[config.mk]
export PLATFORM = ihp-sg13g2
export DESIGN_NAME = led_pwm_bank
export DESIGN_NICKNAME = d
export VERILOG_FILES = /design/src/rtl/blinky_pkg.sv /design/src/rtl/led_pwm_channel.sv /design/src/rtl/led_pwm_bank.sv
export SDC_FILE = /design/constraint.sdc
export NUM_CORES = 1
export LEC_CHECK = 0
export BUFFER_PORTS_ARGS = -buffer_cell sg13g2_buf_2
export CAP_MARGIN = 30
export CORE_MARGIN = 18
export CORE_UTILIZATION = 45
export CTS_BUF_LIST = sg13g2_buf_8
export CTS_CLUSTER_DIAMETER = 200
export CTS_CLUSTER_SIZE = 4
export DETAILED_ROUTE_END_ITERATION = 12
export PLACE_DENSITY = 0.67
export SYNTH_ARGS = -nofsm -noshare
export SYNTH_HDL_FRONTEND = slang
export SYNTH_SLANG_ARGS = --single-unit
export TNS_END_PERCENT = 20
[constraint.sdc]
create_clock -name i_clk -period 1.6 [get_ports i_clk]
set_clock_uncertainty 0.2 [all_clocks]
set_input_delay 0.32 -clock i_clk [delete_from_list [all_inputs] [get_ports i_clk]]
set_output_delay 0.32 -clock i_clk [all_outputs]
set_load 0.05 [all_outputs]
[src/rtl/blinky_pkg.sv]
`default_nettype none
// ---------------------------------------------------------------------------
// Module : blinky_pkg
// Brief  : Shared LED channel mode encoding for the PWM LED bank.
// Rev    : 1.0
// ---------------------------------------------------------------------------
package blinky_pkg;
  localparam int MODE_W = 2;
  typedef logic [MODE_W-1:0] mode_t;

  localparam mode_t MODE_OFF   = 2'b00;
  localparam mode_t MODE_ON    = 2'b01;
  localparam mode_t MODE_PWM   = 2'b10;
  localparam mode_t MODE_BLINK = 2'b11;
endpackage
`default_nettype wire

[src/rtl/led_pwm_channel.sv]
`default_nettype none
// ---------------------------------------------------------------------------
// Module : led_pwm_channel
// Brief  : One LED channel: shadowed config, boundary apply, registered LED.
// Rev    : 1.0
// ---------------------------------------------------------------------------
module led_pwm_channel
  import blinky_pkg::*;
#(
  parameter int DUTY_W = 8
) (
  input  logic              i_clk,
  input  logic              i_reset_n,
  input  logic              i_wr_en,
  input  mode_t             i_wr_mode,
  input  logic [DUTY_W-1:0] i_wr_duty,
  input  logic              i_boundary,
  input  logic [DUTY_W-1:0] i_phase,
  output logic              o_pending,
  output logic              o_led
);

  mode_t             r_pend_mode;
  logic [DUTY_W-1:0] r_pend_duty;
  logic              r_pending;
  mode_t             r_act_mode;
  logic [DUTY_W-1:0] r_act_duty;
  logic              r_blink;
  logic              r_led;

  mode_t             w_next_mode;
  logic              w_led_nxt;

  // Mode that will be active after this boundary (pending wins if present).
  assign w_next_mode = r_pending ? r_pend_mode : r_act_mode;

  always_comb begin
    w_led_nxt = 1'b0;
    case (r_act_mode)
      MODE_OFF:   w_led_nxt = 1'b0;
      MODE_ON:    w_led_nxt = 1'b1;
      MODE_PWM:   w_led_nxt = (i_phase < r_act_duty);
      MODE_BLINK: w_led_nxt = r_blink;
      default:    w_led_nxt = 1'b0;
    endcase
  end

  always_ff @(posedge i_clk or negedge i_reset_n) begin
    if (!i_reset_n) begin
      r_pend_mode <= MODE_OFF;
      r_pend_duty <= '0;
      r_pending   <= 1'b0;
      r_act_mode  <= MODE_OFF;
      r_act_duty  <= '0;
      r_blink     <= 1'b0;
      r_led       <= 1'b0;
    end else begin
      if (i_boundary) begin
        if (r_pending) begin
          r_act_mode <= r_pend_mode;
          r_act_duty <= r_pend_duty;
        end
        r_blink <= (w_next_mode == MODE_BLINK) ? ~r_blink : 1'b0;
      end
      // A write landing on the boundary cycle becomes the next pending value.
      if (i_wr_en) begin
        r_pend_mode <= i_wr_mode;
        r_pend_duty <= i_wr_duty;
        r_pending   <= 1'b1;
      end else if (i_boundary) begin
        r_pending   <= 1'b0;
      end
      r_led <= w_led_nxt;
    end
  end

  assign o_pending = r_pending;
  assign o_led     = r_led;

endmodule
`default_nettype wire

[src/rtl/led_pwm_bank.sv]
`default_nettype none
// ---------------------------------------------------------------------------
// Module : led_pwm_bank
// Brief  : Multi-channel LED driver with shared prescaler and PWM phase.
// Rev    : 1.0
// ---------------------------------------------------------------------------
module led_pwm_bank
  import blinky_pkg::*;
#(
  parameter int NCH     = 4,
  parameter int PRESC_W = 8,
  parameter int DUTY_W  = 8
) (
  input  logic                   i_clk,
  input  logic                   i_reset_n,
  input  logic                   i_wr_stb,
  input  logic [$clog2(NCH):0]   i_wr_ch,
  input  logic [1:0]             i_wr_mode,
  input  logic [DUTY_W-1:0]      i_wr_duty,
  output logic                   o_wr_err,
  output logic [NCH-1:0]         o_pending,
  output logic [DUTY_W-1:0]      o_phase,
  output logic [NCH-1:0]         o_led
);

  localparam int              CH_W   = $clog2(NCH) + 1;
  localparam logic [CH_W-1:0] NCH_CH = CH_W'(NCH);

  logic [PRESC_W-1:0] r_presc;
  logic [DUTY_W-1:0]  r_phase;
  logic               r_wr_err;

  logic               w_tick;
  logic               w_boundary;
  logic               w_ch_ok;

  assign w_tick     = &r_presc;
  assign w_boundary = w_tick && (&r_phase);
  assign w_ch_ok    = (i_wr_ch < NCH_CH);

  always_ff @(posedge i_clk or negedge i_reset_n) begin
    if (!i_reset_n) begin
      r_presc  <= '0;
      r_phase  <= '0;
      r_wr_err <= 1'b0;
    end else begin
      r_presc  <= r_presc + 1'b1;
      if (w_tick) begin
        r_phase <= r_phase + 1'b1;
      end
      r_wr_err <= i_wr_stb && !w_ch_ok;
    end
  end

  for (genvar g = 0; g < NCH; g++) begin : g_ch
    logic w_wr_en;
    assign w_wr_en = i_wr_stb && w_ch_ok && (i_wr_ch == CH_W'(g));

    led_pwm_channel #(
      .DUTY_W (DUTY_W)
    ) u_ch (
      .i_clk      (i_clk),
      .i_reset_n  (i_reset_n),
      .i_wr_en    (w_wr_en),
      .i_wr_mode  (mode_t'(i_wr_mode)),
      .i_wr_duty  (i_wr_duty),
      .i_boundary (w_boundary),
      .i_phase    (r_phase),
      .o_pending  (o_pending[g]),
      .o_led      (o_led[g])
    );
  end

  assign o_wr_err = r_wr_err;
  assign o_phase  = r_phase;

endmodule
`default_nettype wire

==> flow_metrics.tcl, run 1 <==
set metrics [dict create \
    die_area_um2 30390 \
    p_total_uw 5736 \
    tritoncts "done" \
    cts-root-buf "buf_8" \
    ys_ff_latch 109 \
    crit_arrival_ns 1.51 \
    grt_start_max_net_pins 17 \
    drc_errors 0 \
    hp-class "primary input to flop" \
    outcome "finished with violations" \
    die_w_um 174.3 \
    violations "max-fanout violations, negative setup slack" \
    vias 2892 \
    synth_cell_types 29 \
    cts_hold_buf 0 \
    min_delay_path_depth 2 \
    wl_metal2_um 7282 \
    grt_usage_pct 6.088 \
    synth_cells 379 \
    setup-tns-final_ns -0.00003308 \
    r2r_cells 9 \
    syn_avg_cell_area_um2 22.72 \
    tightest_slew_ns 0.2593 \
    start_util_pct 45.93 \
    fin_crit_ns 1.600 \
    yosys-top-cells-area "dfrbpq_1 (62%), mux2_1 (17%), o21ai_1 (2.5%)" \
    critPathKind "flop to flop" \
    maxClockFrequency_mhz 625.0 \
    grt_pass1_vias 3210 \
    gp_congestion 0.4547 \
    cts_max_path_buffers 2 \
    layout_commonest_cell "dfrbpq_1" \
    setup_viol 1 \
    rows 36 \
    viasPerCell 6.038 \
    max_cap_violations 0 \
    crit_required_ns 1.51 \
    multiInputGateArea_um2 2938 \
    clk_latency_ns 0.23 \
    wl_metal3_um 5707 \
    critPathMaxFanout 5 \
    yosysSeqAreaShare_pct 62.02 \
    cp_common_cell "buf_2" \
    area_delta_synth_final_pct 12.92 \
    rsz0062_at_grt "yes" \
    fin_ws_ns -0.00003308 \
    regArea_um2 5343 \
    ys_warn_count 1 \
    clkTransAtPathRegs_ns 0.03 \
    post_route_cells_drive_above_1_share_pct 16.70 \
    p_per_area_nw_per_um2 590.0 \
    syn_nets 395 \
    die_height_um 174.3 \
    synth_top_area_share_pct 62.02 \
    antenna_found_initial 0 \
    finalHoldWorstSlack_ns 0.04550 \
    nWellTaps 0 \
    min_period_over_period_pct 100.0 \
    ir_drop_v 0.004698 \
    start_kind "flop" \
    placed_area_um2 9204 \
    hold_violations 0 \
    postRouteAntennaNets 0 \
    relSlewSlack_pct 89.66 \
    grt_pass1_wl_um 21160 \
    n_fill_cell 1015 \
    drt_iter0_markers 101 \
    wl_um 13170 \
    crit_path_end_kind "flop" \
    crit_path_max_incr_delay_ns 0.19 \
    clock_sink_count 109 \
    wl_per_cell_um 27.49 \
    crit_path_top_delay_cell "dfrbpq_2" \
    final_cell_mix "dfrbpq_1 (107), mux2_1 (80), buf_2 (43)" \
    drv_fanout 1 \
    antennaDiodeCount 0 \
    worstPathCellList "and4_1 > and3_2 > nand4_1 > buf_2 > nor3_2 > and2_2 > nand2_2 > buf_2 > mux2_1" \
    final_cell_area_um2 9722 \
    io-pin-count 33 \
    synth_top_cell_by_area "dfrbpq_1" \
    grt_overflow 0 \
    core_area_um2 18750 \
    hpwl_um 10140 \
    nNetsFinal 482 \
    leakagePower_uw 0.6218 \
    maxSlewViolCount 0 \
    io_buffers 32 \
    h-tree-depth 4 \
    cts_made_buffers 17 \
    wl_metal4_um 179 \
    firstDrtPassIters 4 \
    netlist_area_um2 8609 \
]
## final cells by class
type	count	share of cell area [%]
Clock buffer	17	4.125
Timing Repair Buffer	87	8.436
Clock inverter	15	0.8399
Inverter	25	1.418
Multi-Input combinational cell	226	30.22
Sequential cell	109	54.96
## per-stage QoR
step           cells  util [%]  worst slack, ns
6_report         479     51.86      -0.00003308
5_1_grt          479     51.86          -0.1259
4_1_cts          478     51.76         -0.01417
3_5_place_dp     444     49.10         -0.02970
3_3_place_gp     444     49.10        -0.006659
2_1_floorplan    379         -         -0.06046
## state kept, by name (all words and copies together), names as in the netlist
signal / flops
g_ch.u_ch.r_act_duty: 32
g_ch.u_ch.o_led: 4
g_ch.u_ch.r_pend_duty: 32
g_ch.u_ch.r_act_mode: 8
g_ch.u_ch.r_blink: 4
g_ch.u_ch.r_pend_mode: 8
o_wr_err: 1
g_ch.u_ch.o_pending: 4
o_phase: 8
r_presc: 8
## cells in the mapped netlist
library cell / n
nand2_2: 4
a21o_1: 4
and4_1: 1
buf_8: 4
a22oi_1: 3
a221oi_1: 12
nand2b_1: 8
nor2_1: 17
a21oi_1: 10
and2_2: 1
or2_1: 2
nand4_1: 2
and3_1: 2
dfrbpq_1: 109
nor3_1: 4
nor3_2: 1
buf_1: 15
nand3b_1: 2
xnor2_1: 11
and3_2: 1
nand3_1: 9
and2_1: 2
nand2_1: 16
nor2b_1: 4
mux2_1: 80
inv_1: 25
xor2_1: 4
nor4_1: 2
o21ai_1: 24
## where the power goes
part	total (uW)	switching, uW	internal [uW]
logic	239	99.2	140
registers	4020	84.9	3930
clock network	1480	673	804
total	5740	857	4880
## metal layers
| metal | up-vias | GRT usage, % | part of all wire, % |
|---|---|---|---|
| Metal1 | 1600 | - | - |
| Metal2 | 1279 | 15.11 | 55 |
| Metal3 | 13 | 9.664 | 43 |
| Metal4 | 0 | 0.2530 | 1.4 |
| Metal5 | - | 0 | 0 |
## worst max-delay path, delay by kind of cell, from the launching register on
family / cells / cell delay [ns]
muxes: 1 / 0.13
buffers and inverters: 2 / 0.21
and+or+nand+nor: 6 / 0.75
DFF: 1 / 0.19
## path summary, 6_finish.rpt
| path | start | endpoint | slack, ns |
|---|---|---|---|
| setup / recovery | r_presc[1] | g_ch[0].u_ch.r_act_mode[0] | -0.00003 |
| max in group asynchronous | i_reset_n | g_ch[3].u_ch.o_pending | 0.62 |
| min in group asynchronous | i_reset_n | g_ch[0].u_ch.o_pending | 0.15 |
| setup reg to reg | r_presc[1] | g_ch[0].u_ch.r_act_mode[0] | -0.00003 |
| hold / removal | i_wr_stb | o_wr_err | 0.05 |
| hold reg to reg | r_presc[5] | r_presc[5] | 0.08 |
## what timing repair did
action                                  4_1_cts  5_1_grt
resized for setup                             0        3
setup buffers                                 2        1
endpoints found under the setup margin       41       51
pin swaps                                     2        0
## cell families (layout without fill, tap and decap cells)
logic type      after synthesis  count (layout)  synth area share [%]
mux                          80              80                 16.86
compound gates               53              53                 6.574
xor+xnor                     15              15                 2.529
buf+inv                      44             144                 3.941
flops                       109             109                 62.02
simple gates                 78              78                 8.072
Power figures use the tool's default switching activity.
==> run 2: changes to the inputs <==
- CORE_UTILIZATION: 45 -> 57
- PLACE_DENSITY: 0.67 -> 0.79
- clock period: 1.6 -> 1.7 ns (I/O delays scaled with it)
==> run 2 against run 1 <==
Compared with the run above:
- the run still ends with max-fanout violations, negative setup slack unresolved
- final cell count down 1.9%
- routed wire length is 0.47% higher
- critical endpoint is now g_ch[1].u_ch.r_act_duty[0]
- highest routed layer unchanged
- non-clock buffer count grew 3
- maximum frequency is 6.5% lower
- count of clock-buffer cells in the layout stayed put
==> flow_metrics.tcl, run 2 (same netlist as run 1, synthesis figures left out) <==
set metrics [dict create \
    clock_sink_count 109 \
    nWellTaps 0 \
    io-pin-count 33 \
    h-tree-depth 4 \
    grt_start_max_net_pins 17 \
    outcome "finished with violations" \
    antennaDiodeCount 0 \
    critPathKind "flop to flop" \
    tritoncts "done" \
    maxClockFrequency_mhz 584.1 \
    nNetsFinal 485 \
    core_area_um2 14810 \
    wl_metal4_um 235 \
    cts_max_path_buffers 2 \
    biggestRegsByFlops "g_ch.u_ch.r_act_duty: 32 flops, g_ch.u_ch.r_pend_duty: 32 flops" \
    final_cell_mix "dfrbpq_1 (108), mux2_1 (80), buf_1 (43)" \
    final_core_util_pct 65.37 \
    clkTransAtPathRegs_ns 0.03 \
    vias 2977 \
    die_area_um2 25250 \
    wl_per_cell_um 28.15 \
    grt_pass1_vias 3174 \
    regArea_um2 5342 \
    start_kind "flop" \
    wl_metal3_um 5355 \
    start_util_pct 58.15 \
    placed_area_um2 9179 \
    p_per_area_nw_per_um2 550.1 \
    die_height_um 158.9 \
    drt_iter0_markers 143 \
    layout_commonest_cell "dfrbpq_1" \
    drc_errors 0 \
    relSlewSlack_pct 86.07 \
    cts-root-buf "buf_8" \
    fin_ws_ns -0.01213 \
    crit_arrival_ns 1.63 \
    viasPerCell 6.334 \
    rsz0062_at_grt "yes" \
    hpwl_um 10060 \
    cts_made_buffers 17 \
    clk_latency_ns 0.23 \
    ir_drop_v 0.004478 \
    wl_metal2_um 7641 \
    final_cell_area_um2 9678 \
    hold_violations 0 \
    post-place-cells 441 \
    grt_overflow 0 \
    setup-tns-final_ns -0.06349 \
    crit_required_ns 1.61 \
    firstDrtPassIters 4 \
    fin_crit_ns 1.712 \
    violations "max-fanout violations, negative setup slack" \
    crit_path_end_kind "flop" \
    postRouteAntennaNets 0 \
    grt_pass1_wl_um 21360 \
    gp_congestion 0.4548 \
    rows 32 \
    finalNonFillerCells 470 \
    drv_fanout 1 \
    n_fill_cell 665 \
    worstPathCellList "and4_1 > and3_2 > nand4_1 > buf_2 > nor3_2 > and2_2 > nand2_2 > buf_8 > mux2_1" \
    post_route_cells_drive_above_1_share_pct 15.53 \
    max_cap_violations 0 \
    area_delta_synth_final_pct 12.41 \
    io_buffers 32 \
    leakagePower_uw 0.3878 \
    setup_viol 8 \
    crit_path_top_delay_cell "dfrbpq_1" \
    wl_um 13230 \
    maxSlewViolCount 0 \
    min_period_over_period_pct 100.7 \
    critPathMaxFanout 8 \
    hp-class "primary input to flop" \
    tightest_slew_ns 0.3493 \
    crit_path_max_incr_delay_ns 0.19 \
    grt_usage_pct 7.375 \
    cts_hold_buf 0 \
    multiInputGateArea_um2 2938 \
    antenna_found_initial 0 \
    die_w_um 158.9 \
]
run 2: area by class of cell:
class	count	area share [%]
Clock inverter	3	0.1687
Multi-Input combinational cell	226	30.35
Inverter	25	1.406
Sequential cell	109	55.19
Clock buffer	17	4.143
Timing Repair Buffer	90	8.736
run 2: metrics by stage:
| step | total power [uW] | setup WS, ns | hold WS (ns) |
|---|---|---|---|
| floorplan | 3927 | 0.004960 | 0.05895 |
| global placement | 4030 | 0.03350 | 0.06975 |
| detailed placement | 4051 | -0.02644 | 0.07821 |
| CTS | 5342 | 0.002212 | 0.05551 |
| global route | 5483 | -0.1047 | 0.04696 |
| finish | 5324 | -0.01213 | 0.06689 |
run 2: repair_timing:
action / in CTS / in global routing
pin swaps: 0 / 2
setup buffers: 2 / 7
gates resized for setup: 0 / 5
endpoints found under the setup margin: 32 / 37
run 2: path summary, 6_finish.rpt:
kind                                               end  slack (ns)  cells after the start       start
max reg2reg                 g_ch[1].u_ch.r_act_duty[0]       -0.01                      9  r_presc[2]
min                                           o_wr_err        0.07                      2    i_wr_stb
max                         g_ch[1].u_ch.r_act_duty[0]       -0.01                      9  r_presc[2]
min in group asynchronous           g_ch[0].u_ch.o_led        0.17                      1   i_reset_n
min reg2reg                                 r_presc[5]        0.08                      1  r_presc[5]
max in group asynchronous  g_ch[2].u_ch.r_pend_duty[4]        0.52                      4   i_reset_n
run 2: critical path: cells and delay by family, from the launching register on:
family	cells	cell delay [ns]
muxes	1	0.13
DFF	1	0.19
and+or+nand+nor	6	0.84
buffers and inverters	2	0.23
run 2: where the power goes:
group,total (uW),internal (uW),switching [uW]
Sequential,3790,3700,85.1
Clock,1310,734,571
Combinational,230,132,97.9
run 2: metal layers:
metal | global-route usage, % | vias to the layer above | share of wire (%)
Metal5 | 0 | - | 0
Metal4 | 0 | 0 | 1.8
Metal3 | 10.59 | 36 | 40
Metal2 | 20.10 | 1357 | 58
Metal1 | - | 1584 | -
